<file path="src/rtl/dmac_pkg.sv">
// dmac_pkg: shared FSM states, register-select codes, MODE bit positions and transfer types
package dmac_pkg;
   typedef enum logic [2:0] {S_IDLE, S_REQ, S_RD, S_WR, S_XF, S_NEXT} state_t;
   localparam logic [1:0] SEL_SRC = 2'b00;
   localparam logic [1:0] SEL_CNT = 2'b01;
   localparam logic [1:0] SEL_DST = 2'b10;
   localparam logic [1:0] SEL_MODE = 2'b11;
   localparam int M_EN = 0;
   localparam int M_BURST = 3;
   localparam int M_AUTO = 4;
   localparam int M_FIX = 5;
   localparam int MW = 6;
   localparam logic [1:0] T_MM = 2'b00;
   localparam logic [1:0] T_IOM = 2'b01;
   localparam logic [1:0] T_MIO = 2'b10;
   localparam logic [1:0] T_RSV = 2'b11;
endpackage

</file>
<file path="src/rtl/dmac_arbiter.sv">
// dmac_arbiter: one-hot grant from an eligible vector, fixed (lowest index) or round-robin priority
module dmac_arbiter #(
   parameter int NCH = 4,
   parameter int ROTATE = 0
) (
   input  logic           i_clk,
   input  logic           i_rst_n,
   input  logic           i_take,
   input  logic [NCH-1:0] i_elig,
   output logic [NCH-1:0] o_grant
);
   localparam int PW = NCH > 1 ? $clog2(NCH) : 1;
   logic [PW-1:0] r_ptr;
   logic [PW-1:0] w_idx;
   // r_ptr is the first slot searched; it moves to one past the channel just served
   function automatic int slot(input int p, input int k);
      return (ROTATE != 0) ? (p + k) % NCH : k;
   endfunction
   always_comb begin
      o_grant = '0;
      w_idx = '0;
      for (int k = NCH - 1; k >= 0; k--)
         if (i_elig[slot(int'(r_ptr), k)]) begin
            o_grant = '0;
            o_grant[slot(int'(r_ptr), k)] = 1'b1;
            w_idx = PW'(slot(int'(r_ptr), k));
         end
   end
   always_ff @(posedge i_clk or negedge i_rst_n)
      if (!i_rst_n) r_ptr <= '0;
      else if (i_take && |i_elig) r_ptr <= PW'((int'(w_idx) + 1) % NCH);
endmodule

</file>
<file path="src/rtl/dmac_multi.sv">
// dmac_multi: NCH-channel DMA controller sharing one bus through HLD/HLDA,
// with mem-mem, IO-mem and mem-IO transfers, burst, autoinit and fill addressing.
module dmac_multi import dmac_pkg::*; #(
   parameter int NCH = 4,
   parameter int AW = 16,
   parameter int DW = 8,
   parameter int CW = 16,
   parameter int ROTATE = 0
) (
   input  logic                                  CLK,
   input  logic                                  RST_N,
   input  logic                                  REGW,
   input  logic [(NCH > 1 ? $clog2(NCH) : 1)-1:0] REGCH,
   input  logic [1:0]                            REGSEL,
   input  logic [AW-1:0]                         Setup,
   input  logic [NCH-1:0]                        DREQ,
   input  logic                                  HLDA,
   input  logic                                  RDY,
   input  logic [DW-1:0]                         Data_in,
   output logic                                  HLD,
   output logic [NCH-1:0]                        DACK,
   output logic                                  MEMR,
   output logic                                  MEMW,
   output logic                                  IOR,
   output logic                                  IOW,
   output logic [AW-1:0]                         Addrbus,
   output logic [DW-1:0]                         Data_out,
   output logic [NCH-1:0]                        EOP
);
   localparam int CHW = NCH > 1 ? $clog2(NCH) : 1;
   logic [AW-1:0] r_src [NCH];
   logic [AW-1:0] r_dst [NCH];
   logic [AW-1:0] r_bsrc [NCH];
   logic [AW-1:0] r_bdst [NCH];
   logic [CW-1:0] r_cnt [NCH];
   logic [CW-1:0] r_bcnt [NCH];
   logic [MW-1:0] r_mode [NCH];
   state_t        r_state;
   logic [CHW-1:0] r_own;
   logic [DW-1:0] r_tmp;
   logic [NCH-1:0] w_elig;
   logic [NCH-1:0] w_grant;
   logic [CHW-1:0] w_gidx;
   logic [1:0]    w_otype;
   logic [CW-1:0] w_ocnt;
   logic [AW-1:0] w_osrc;
   logic [AW-1:0] w_odst;
   logic          w_wr_ok;
   logic          w_act;
   always_comb begin
      w_gidx = '0;
      for (int i = 0; i < NCH; i++) begin
         w_elig[i] = r_mode[i][M_EN] && r_cnt[i] != '0 && r_mode[i][2:1] != T_RSV && DREQ[i];
         if (w_grant[i]) w_gidx = CHW'(i);
      end
   end
   dmac_arbiter #(.NCH(NCH), .ROTATE(ROTATE)) u_arb (
      .i_clk(CLK), .i_rst_n(RST_N), .i_take(r_state == S_IDLE), .i_elig(w_elig), .o_grant(w_grant)
   );
   assign w_otype = r_mode[r_own][2:1];
   assign w_ocnt = r_cnt[r_own];
   assign w_osrc = r_src[r_own];
   assign w_odst = r_dst[r_own];
   // the bus owner's registers are frozen against CPU writes until it returns to IDLE
   assign w_wr_ok = REGW && int'(REGCH) < NCH && (r_state == S_IDLE || REGCH != r_own);
   always_ff @(posedge CLK or negedge RST_N) begin
      if (!RST_N) begin
         r_state <= S_IDLE;
         r_own <= '0;
         r_tmp <= '0;
         for (int i = 0; i < NCH; i++) begin
            r_src[i] <= '0;
            r_dst[i] <= '0;
            r_bsrc[i] <= '0;
            r_bdst[i] <= '0;
            r_cnt[i] <= '0;
            r_bcnt[i] <= '0;
            r_mode[i] <= '0;
         end
      end else begin
         if (w_wr_ok)
            case (REGSEL)
               SEL_SRC: begin r_src[REGCH] <= Setup; r_bsrc[REGCH] <= Setup; end
               SEL_CNT: begin r_cnt[REGCH] <= Setup[CW-1:0]; r_bcnt[REGCH] <= Setup[CW-1:0]; end
               SEL_DST: begin r_dst[REGCH] <= Setup; r_bdst[REGCH] <= Setup; end
               default: r_mode[REGCH] <= Setup[MW-1:0];
            endcase
         case (r_state)
            S_IDLE: if (|w_elig) begin r_own <= w_gidx; r_state <= S_REQ; end
            S_REQ: if (HLDA) r_state <= (w_otype == T_MM) ? S_RD : S_XF;
            S_RD: if (RDY) begin r_tmp <= Data_in; r_state <= S_WR; end
            S_WR, S_XF: if (RDY) begin
               if (!r_mode[r_own][M_FIX]) r_src[r_own] <= w_osrc + 1'b1;
               r_dst[r_own] <= w_odst + 1'b1;
               r_cnt[r_own] <= w_ocnt - 1'b1;
               r_state <= S_NEXT;
            end
            S_NEXT: if (w_ocnt == '0) begin
               if (r_mode[r_own][M_AUTO]) begin
                  r_src[r_own] <= r_bsrc[r_own];
                  r_dst[r_own] <= r_bdst[r_own];
                  r_cnt[r_own] <= r_bcnt[r_own];
               end else r_mode[r_own][M_EN] <= 1'b0;
               r_state <= S_IDLE;
            end else if (r_mode[r_own][M_BURST] && HLDA && (w_otype == T_MM || DREQ[r_own]))
               r_state <= (w_otype == T_MM) ? S_RD : S_XF;
            else r_state <= S_IDLE;
            default: r_state <= S_IDLE;
         endcase
      end
   end
   assign w_act = r_state == S_RD || r_state == S_WR || r_state == S_XF;
   assign HLD = r_state != S_IDLE;
   assign DACK = w_act ? NCH'(1) << r_own : '0;
   assign MEMR = r_state == S_RD || (r_state == S_XF && w_otype == T_MIO);
   assign MEMW = r_state == S_WR || (r_state == S_XF && w_otype == T_IOM);
   assign IOR = r_state == S_XF && w_otype == T_IOM;
   assign IOW = r_state == S_XF && w_otype == T_MIO;
   assign Addrbus = r_state == S_RD ? w_osrc :
                    r_state == S_WR ? w_odst :
                    r_state == S_XF ? (w_otype == T_IOM ? w_odst : w_osrc) : '0;
   assign EOP = (r_state == S_NEXT && w_ocnt == '0) ? NCH'(1) << r_own : '0;
   assign Data_out = r_tmp;
endmodule

</file>
<file path="config.mk">
export PLATFORM = asap7
export DESIGN_NAME = dmac_multi
export DESIGN_NICKNAME = d
export VERILOG_FILES = /design/src/rtl/dmac_pkg.sv /design/src/rtl/dmac_arbiter.sv /design/src/rtl/dmac_multi.sv
export SDC_FILE = /design/constraint.sdc
export NUM_CORES = 1
export LEC_CHECK = 0
export ABC_AREA = 0
export BUFFER_PORTS_ARGS = -buffer_cell BUFx4_ASAP7_75t_R
export CAP_MARGIN = 30
export CORE_MARGIN = 0.5
export CORE_UTILIZATION = 45
export CORNER = BC
export CTS_CLUSTER_SIZE = 16
export DETAILED_ROUTE_END_ITERATION = 16
export GPL_TIMING_DRIVEN = 0
export PLACE_DENSITY_LB_ADDON = 0.12
export SETUP_SLACK_MARGIN = 30.0
export SLEW_MARGIN = 40
export SYNTH_ARGS = -nofsm -noshare
export SYNTH_HDL_FRONTEND = slang
export SYNTH_SLANG_ARGS = --single-unit
</file>
<file path="constraint.sdc">
# times in ps, capacitances in fF
create_clock -name CLK -period 320 [get_ports CLK]
set_input_delay 32 -clock CLK [delete_from_list [all_inputs] [get_ports CLK]]
set_output_delay 32 -clock CLK [all_outputs]
set_load 1 [all_outputs]
</file>
==> qor.yml, run 1 <==
pwr:
  p_int_mw: 8.45
  irDropWorstVdd_mv: 9.71
  leakage_nw: 295
  p_sw_mw: 6.02
  power_frac_clock_pct: 11.1
  power.total_mw: 14.5
  pwr-share-comb_pct: 60.3
  p_sw_share_pct: 41.6
  power.density_mw_per_mm2: 29600
  seq_power_share_pct: 28.5
clock_network:
  cts_sinks: 421
  cts_buffer_depth: 3
  clk_pin_slew_ps: 14
  cts-root-buf: "BUFx8"
  htreeDepth: 1
  cts_tree: "done"
  numCtsBuffers: 30
  clkLatencyLatePin_ps: 80
logic_synthesis:
  ys_top_cells_by_count: "DFFASRHQNx1 (421), AO21x1 (325), NAND2x1 (251), BUFx2 (228), NOR2x1 (216)"
  syn_area_um2: 392
  synth.ff_latch_count: 421
  async_flop_share_pct: 100
  yosysTopAreaCell: "DFFASRHQNx1"
  synth_ff_type: "DFFASRHQNx1"
  avgSynthCellArea_um2: 0.137
  synthCells: 2862
  synth_top_cell_area_share_pct: 40.7
  synth_warnings: 1
  yosysMostFrequentCell: "DFFASRHQNx1"
  synthTopCellsByArea: "DFFASRHQNx1 (41%), AO21x1 (7.3%), AOI21x1 (5.6%), NAND2x1 (5.6%), OA211x2 (5.0%)"
  yosysSeqAreaShare_pct: 40.7
  yosysUniqueCellTypes: 32
sta:
  fin_crit_sh_pct: 127
  max_freq_mhz: 2470
  setup_viol: 255
  slew_viol_final: 0
  finalWorstSetupSlack_ps: -85.0
  finalHoldViolations: 0
  fin_worst_skew_ps: 9.73
  setup_tns_ps: -13526
  rsz0062_at_grt: "yes"
  worstMarginPinSlew_ps: 229
  relSlewSlack_pct: 28.4
  finalCriticalPeriod_ps: 405
global_routing:
  busiest_layer: "M2"
  grt_pass1_wl_um: 21300
  overflow: 0
  use_m4_pct: 9.69
  grt_max_degree: 98
  m2_usage_pct: 42.8
  grtUsagem3_pct: 39.2
  grt_pass1_vias: 29800
  grt_util_all_layers_pct: 19.9
route:
  drtIter0Drc: 962
  routed_wl_um: 15900
  viasPerCell: 9.12
  avgRoutedWirePerCell_um: 4.06
  wl_m4_um: 2960
  post-route-drc-count: 0
  firstDrtPassIters: 5
  dr_total_vias: 35800
  ant_nets: 0
  wl_m3_um: 7480
  drt-m2-wl_um: 4650
final_layout:
  utilization_pct: 56.5
  layout.nets: 3694
  diodes: 0
  fin_cells: 3930
  final_layout_size_suffix_gt1_share_pct: 34.8
  syn_to_final_growth_pct: 24.8
placement:
  hpwl_um: 10800
  place_congestion: 0.679
  dp.cells: 3620
  dp_slack_ps: -91.0
  portBuffers: 61
worst_setup_path:
  cp-startpoint: "r_own[0]"
  crit_fanout: 10
  crit_type: "reg -> out"
  worst_ep_required_time_ps: 288
  startpoint_type: "flip-flop"
  r2r_start: "r_own[0]"
  crit_path_end_kind: "output port"
  arrival_ps: 373
floorplanning:
  start_util_pct: 45.3
  coreArea_um2: 866
  die_x_um: 30.5
  die_h_um: 30.5
  ios: 74
  rows: 109
  dieArea_um2: 931
flow_run:
  drv_cap: 0
worst_hold_path:
  hold_class: "in -> reg"
  hp-start: "Setup[3]"
run_status:
  status: "complete, but fails checks"
  violations: "negative setup slack"
## worst max-delay path, cell delays in order, from the launching register on
cell         delay (ps)
DFFASRHQNx1          42
BUFx6f               16
BUFx3                16
BUFx6f               12
INVx5                 7
BUFx12f              16
BUFx12f              19
OAI21x1              14
AO21x1               19
OR2x2                18
NOR2x2                8
AO21x2               27
BUFx6f               19
AO22x2               22
BUFx6f               13
## cells by family after synthesis
logic type      count (synthesis)  share of synthesized area (%)
compound gates               1135                           31.9
xor+xnor                       38                           1.55
buf+inv                       426                           6.67
flops                         421                           40.7
other cells                     1                         0.0112
simple gates                  841                           19.1
## placed cells by master (no fill, tap or decap), types with 39 or more instances in the layout
master,instances
AO221x1,88
OA21x2,115
BUFx4,40
AO21x1,315
BUFx3,131
OAI21x1,136
NAND2x1,238
NOR2x2,41
OA211x2,167
BUFx6f,129
AND2x2,93
BUFx2,180
DFFASRHQNx1,421
INVx1,181
BUFx12f,78
AND3x1,58
TIEHIx1,421
OR2x2,98
AO22x2,39
NOR2x1,175
AOI21x1,189
## stage by stage
step	area, um2	hold slack [ps]
3_5_place_dp	427	33.4
6_report	489	4.75
3_3_place_gp	426	37.4
2_1_floorplan	411	15.1
5_1_grt	489	2.60
4_1_cts	480	0.508
## sequential cells by signal (all words and copies together) (netlist names)
| name | cells |
|---|---|
| r_mode | 24 |
| r_src | 64 |
| r_dst | 64 |
| r_cnt | 64 |
| r_own | 2 |
| r_state | 3 |
| r_bsrc | 64 |
| Data_out | 8 |
| r_bdst | 64 |
| r_bcnt | 64 |
## layout make-up
class	instances	area, um2
Fill cell	4553	377
Tie cell	421	18.4
Sequential cell	421	160
Timing Repair Buffer	341	38.4
Clock buffer	31	9.51
Clock inverter	1	0.321
Multi-Input combinational cell	2016	213
Buffer	243	34.3
Inverter	183	8.08
Tap cell	273	7.96
## routing by layer
metal	vias to the layer above	part of all wire [%]
M1	11200	-
M2	19900	29
M3	4145	47
M4	549	19
M5	30	4.9
M6	8	0.19
M7	-	0.23
## final timing paths
kind                                    end  slack (ps)  cells after the start
worst max-delay path            Addrbus[14]         -85                     14
worst max register to register    r_src[12]         -72                     16
min in group asynchronous        r_bsrc[16]           5                      5
worst min-delay path             r_bsrc[19]           5                      5
max in group asynchronous        r_bcnt[28]         173                      7
worst min register to register   r_bsrc[34]          38                      1
## power groups by stage
stage	Clock, mW	Combinational, mW	Sequential [mW]
final	1.61	8.73	4.12
after global routing	1.66	8.85	4.16
after CTS	1.60	8.24	4.11
after detailed placement	0	7.31	4.16
after global placement	0	7.24	4.17
after floorplan	0	5.95	4.01
## repair_timing
item | CTS | global route
pin swaps | 119 | 55
endpoints found under the setup margin | 439 | 394
endpoints found under the hold margin | 186 | 1
setup buffers | 124 | 49
gates cloned | 25 | 2
hold buffers | 73 | 1
gates resized for setup | 592 | 76
Note: power is estimated with default switching activity, not from simulation.
==> inputs of run 2 (changes only) <==
- PLACE_DENSITY: not set -> 0.64
- PLACE_DENSITY_LB_ADDON: 0.12 -> not set
==> run 2 against run 1 <==
The run still ends with negative setup slack unresolved. Register-to-register slack gained 5 ps. Design area shrank 2.6%. Sequential cell count is the same. Critical path depth shrank 1. Highest routed layer unchanged.
==> qor.yml, run 2 (synthesis gave the netlist of run 1 again) <==
pwr:
  irDropWorstVdd_mv: 11.0  # was 9.71 mV
  leakage_nw: 271  # was 295 nW
  power.total_mw: 14.3  # was 14.5 mW
  power.density_mw_per_mm2: 30100  # was 29600 mW/mm2
route:
  viasPerCell: 9.16  # was 9.12
  dr_total_vias: 35600  # was 35800
  firstDrtPassIters: 4  # was 5
  post-route-drc-count: 0  # unchanged
  drtIter0Drc: 965  # was 962
  routed_wl_um: 15500  # was 15900 um
  avgRoutedWirePerCell_um: 3.99  # was 4.06 um
  ant_nets: 0  # unchanged
sta:
  relSlewSlack_pct: 25.1  # was 28.4%
  fin_crit_sh_pct: 126  # was 127%
  fin_worst_skew_ps: 9.94  # was 9.73 ps
  setup_viol: 329  # was 255
  worstMarginPinSlew_ps: 240  # was 229 ps
  finalWorstSetupSlack_ps: -84.3  # was -85.0 ps
  max_freq_mhz: 2470  # about the same
  finalHoldViolations: 0  # unchanged
  finalCriticalPeriod_ps: 404  # was 405 ps
  rsz0062_at_grt: "yes"  # unchanged
  slew_viol_final: 0  # unchanged
final_layout:
  utilization_pct: 55.0  # was 56.5%
  syn_to_final_growth_pct: 21.5  # was 24.8%
  final_layout_size_suffix_gt1_share_pct: 32.7  # was 34.8%
  seq_area_um2: 160  # unchanged
  layout.nets: 3651  # was 3694
  finish.instance_area_um2: 476  # was 489 um2
  final_cell_mix: "DFFASRHQNx1 (421), TIEHIx1 (421), AO21x1 (316), NAND2x1 (241), BUFx2 (203)"  # was DFFASRHQNx1 (421), TIEHIx1 (421), AO21x1 (315), NAND2x1 (238), AOI21x1 (189)
  fin_cells: 3887  # was 3930
  diodes: 0  # unchanged
  multi_input_area_um2: 211  # was 213 um2
  nFillCells: 4442  # was 4553
floorplanning:
  die_x_um: 30.5  # unchanged
  die_h_um: 30.5  # unchanged
  rows: 109  # unchanged
  ios: 74  # unchanged
  dieArea_um2: 931  # unchanged
  start_util_pct: 45.3  # unchanged
  coreArea_um2: 866  # unchanged
worst_setup_path:
  critPathSlowestCell: "DFFASRHQNx1"  # unchanged
  worst_ep_required_time_ps: 288  # about the same
  arrival_ps: 372  # was 373 ps
  crit_path_end_kind: "output port"  # unchanged
  r2r_cells: 17  # was 16
  crit_chain: "BUFx6f, BUFx12f, BUFx12f, BUFx3, NAND2x1, OA211x2, OR4x1, OR3x1, NOR2x2, BUFx3, BUFx6f, AND3x1, BUFx4"  # was BUFx6f, BUFx3, BUFx6f, INVx5, BUFx12f, BUFx12f, OAI21x1, AO21x1, OR2x2, NOR2x2, AO21x2, BUFx6f, AO22x2, BUFx6f
  crit_type: "reg -> out"  # unchanged
  startpoint_type: "flip-flop"  # unchanged
  rrSetupSlack_ps: -67  # was -72 ps
  r2r_start: "r_own[0]"  # unchanged
  r2r_end: "r_src[29]"  # was r_src[12]
  crit_fanout: 8  # was 10
  max_stage_delay_ps: 43  # was 42 ps
clock_network:
  clkLatencyLatePin_ps: 82  # was 80 ps
  cts-root-buf: "BUFx8"  # unchanged
  cts_sinks: 421  # unchanged
  numCtsBuffers: 30  # unchanged
  htreeDepth: 1  # unchanged
  cts_tree: "done"  # unchanged
  cts_buffer_depth: 3  # unchanged
  clk_pin_slew_ps: 15  # was 14 ps
global_routing:
  grt_max_degree: 87  # was 98
  grt_pass1_wl_um: 20900  # was 21300 um
  overflow: 0  # unchanged
  grt_util_all_layers_pct: 19.4  # was 19.9%
  grt_pass1_vias: 29800  # about the same
placement:
  portBuffers: 61  # unchanged
  dpl_cell_area_um2: 427  # about the same
  dp.cells: 3621  # was 3620
  hpwl_um: 10700  # was 10800 um
  dp_slack_ps: -92.2  # was -91.0 ps
  place_congestion: 0.688  # was 0.679
run_status:
  violations: "negative setup slack"  # unchanged
  status: "complete, but fails checks"  # unchanged
worst_hold_path:
  hold_class: "in -> reg"  # unchanged
  whs_endpoint: "r_bdst[49]"  # was r_bsrc[19]
  hp-start: "Setup[1]"  # was Setup[3]
  holdPathStages: 5  # unchanged
flow_run:
  drv_cap: 0  # unchanged
run 2: what timing repair did:
action / in CTS / in global routing
setup buffers: 98 / 40
hold buffers: 74 / 0
hold endpoints to repair: 316 / 0
resized for setup: 430 / 59
endpoints found under the setup margin: 437 / 419
cloned: 17 / 2
pin swaps: 101 / 53
run 2: power breakdown:
part	internal [mW]	total (mW)	switching, mW
combinational	4.25	8.61	4.36
sequential	3.30	4.12	0.814
clock	0.859	1.61	0.755
run 2: critical path, delay by kind of cell (launching register included):
family / cells / cell delay, ps
AOI/OAI and AO/OA: 1 / 28
buffers and inverters: 7 / 106
DFF: 1 / 43
and+or+nand+nor: 5 / 100
run 2: cell type report:
| class | instances | area share, % |
|---|---|---|
| sequential | 421 | 33.5 |
| buffer | 243 | 6.27 |
| clock inverter | 1 | 0.0673 |
| tie | 421 | 3.87 |
| clock buffer | 31 | 2.00 |
| timing repair buffer | 298 | 6.73 |
| inverter | 183 | 1.70 |
| tap | 273 | 1.67 |
| multi-input combinational | 2016 | 44.2 |
run 2: worst max-delay path by stage:
stage | from | endpoint | slack, ps | cells after the start
global route | r_own[0] | Addrbus[14] | -86 | 14
detailed placement | r_own[0] | EOP[1] | -92 | 9
CTS | r_own[0] | Addrbus[14] | -78 | 14
global placement | r_own[0] | EOP[1] | -91 | 9
finish | r_own[0] | EOP[1] | -84 | 13
floorplan | r_own[0] | r_dst[55] | -5 | 11
run 2: metal layers:
metal / vias to the layer above / global-route usage, % / wire, um
M2: 19700 / 41.3 / 4520
M3: 4151 / 38.2 / 7250
M7: - / 0.119 / 23
M6: 6 / 0.164 / 69
M4: 559 / 9.66 / 2870
M1: 11100 / - / -
M5: 49 / 6.13 / 768
run 2: through the flow:
| stage | setup TNS (ps) | hold slack [ps] |
|---|---|---|
| after floorplan | -50.6 | 15.1 |
| after global placement | -25167 | 37.2 |
| after detailed placement | -22166 | 37.5 |
| after CTS | -8840 | 0.0105 |
| after global routing | -14612 | 0.991 |
| final | -15050 | 2.68 |
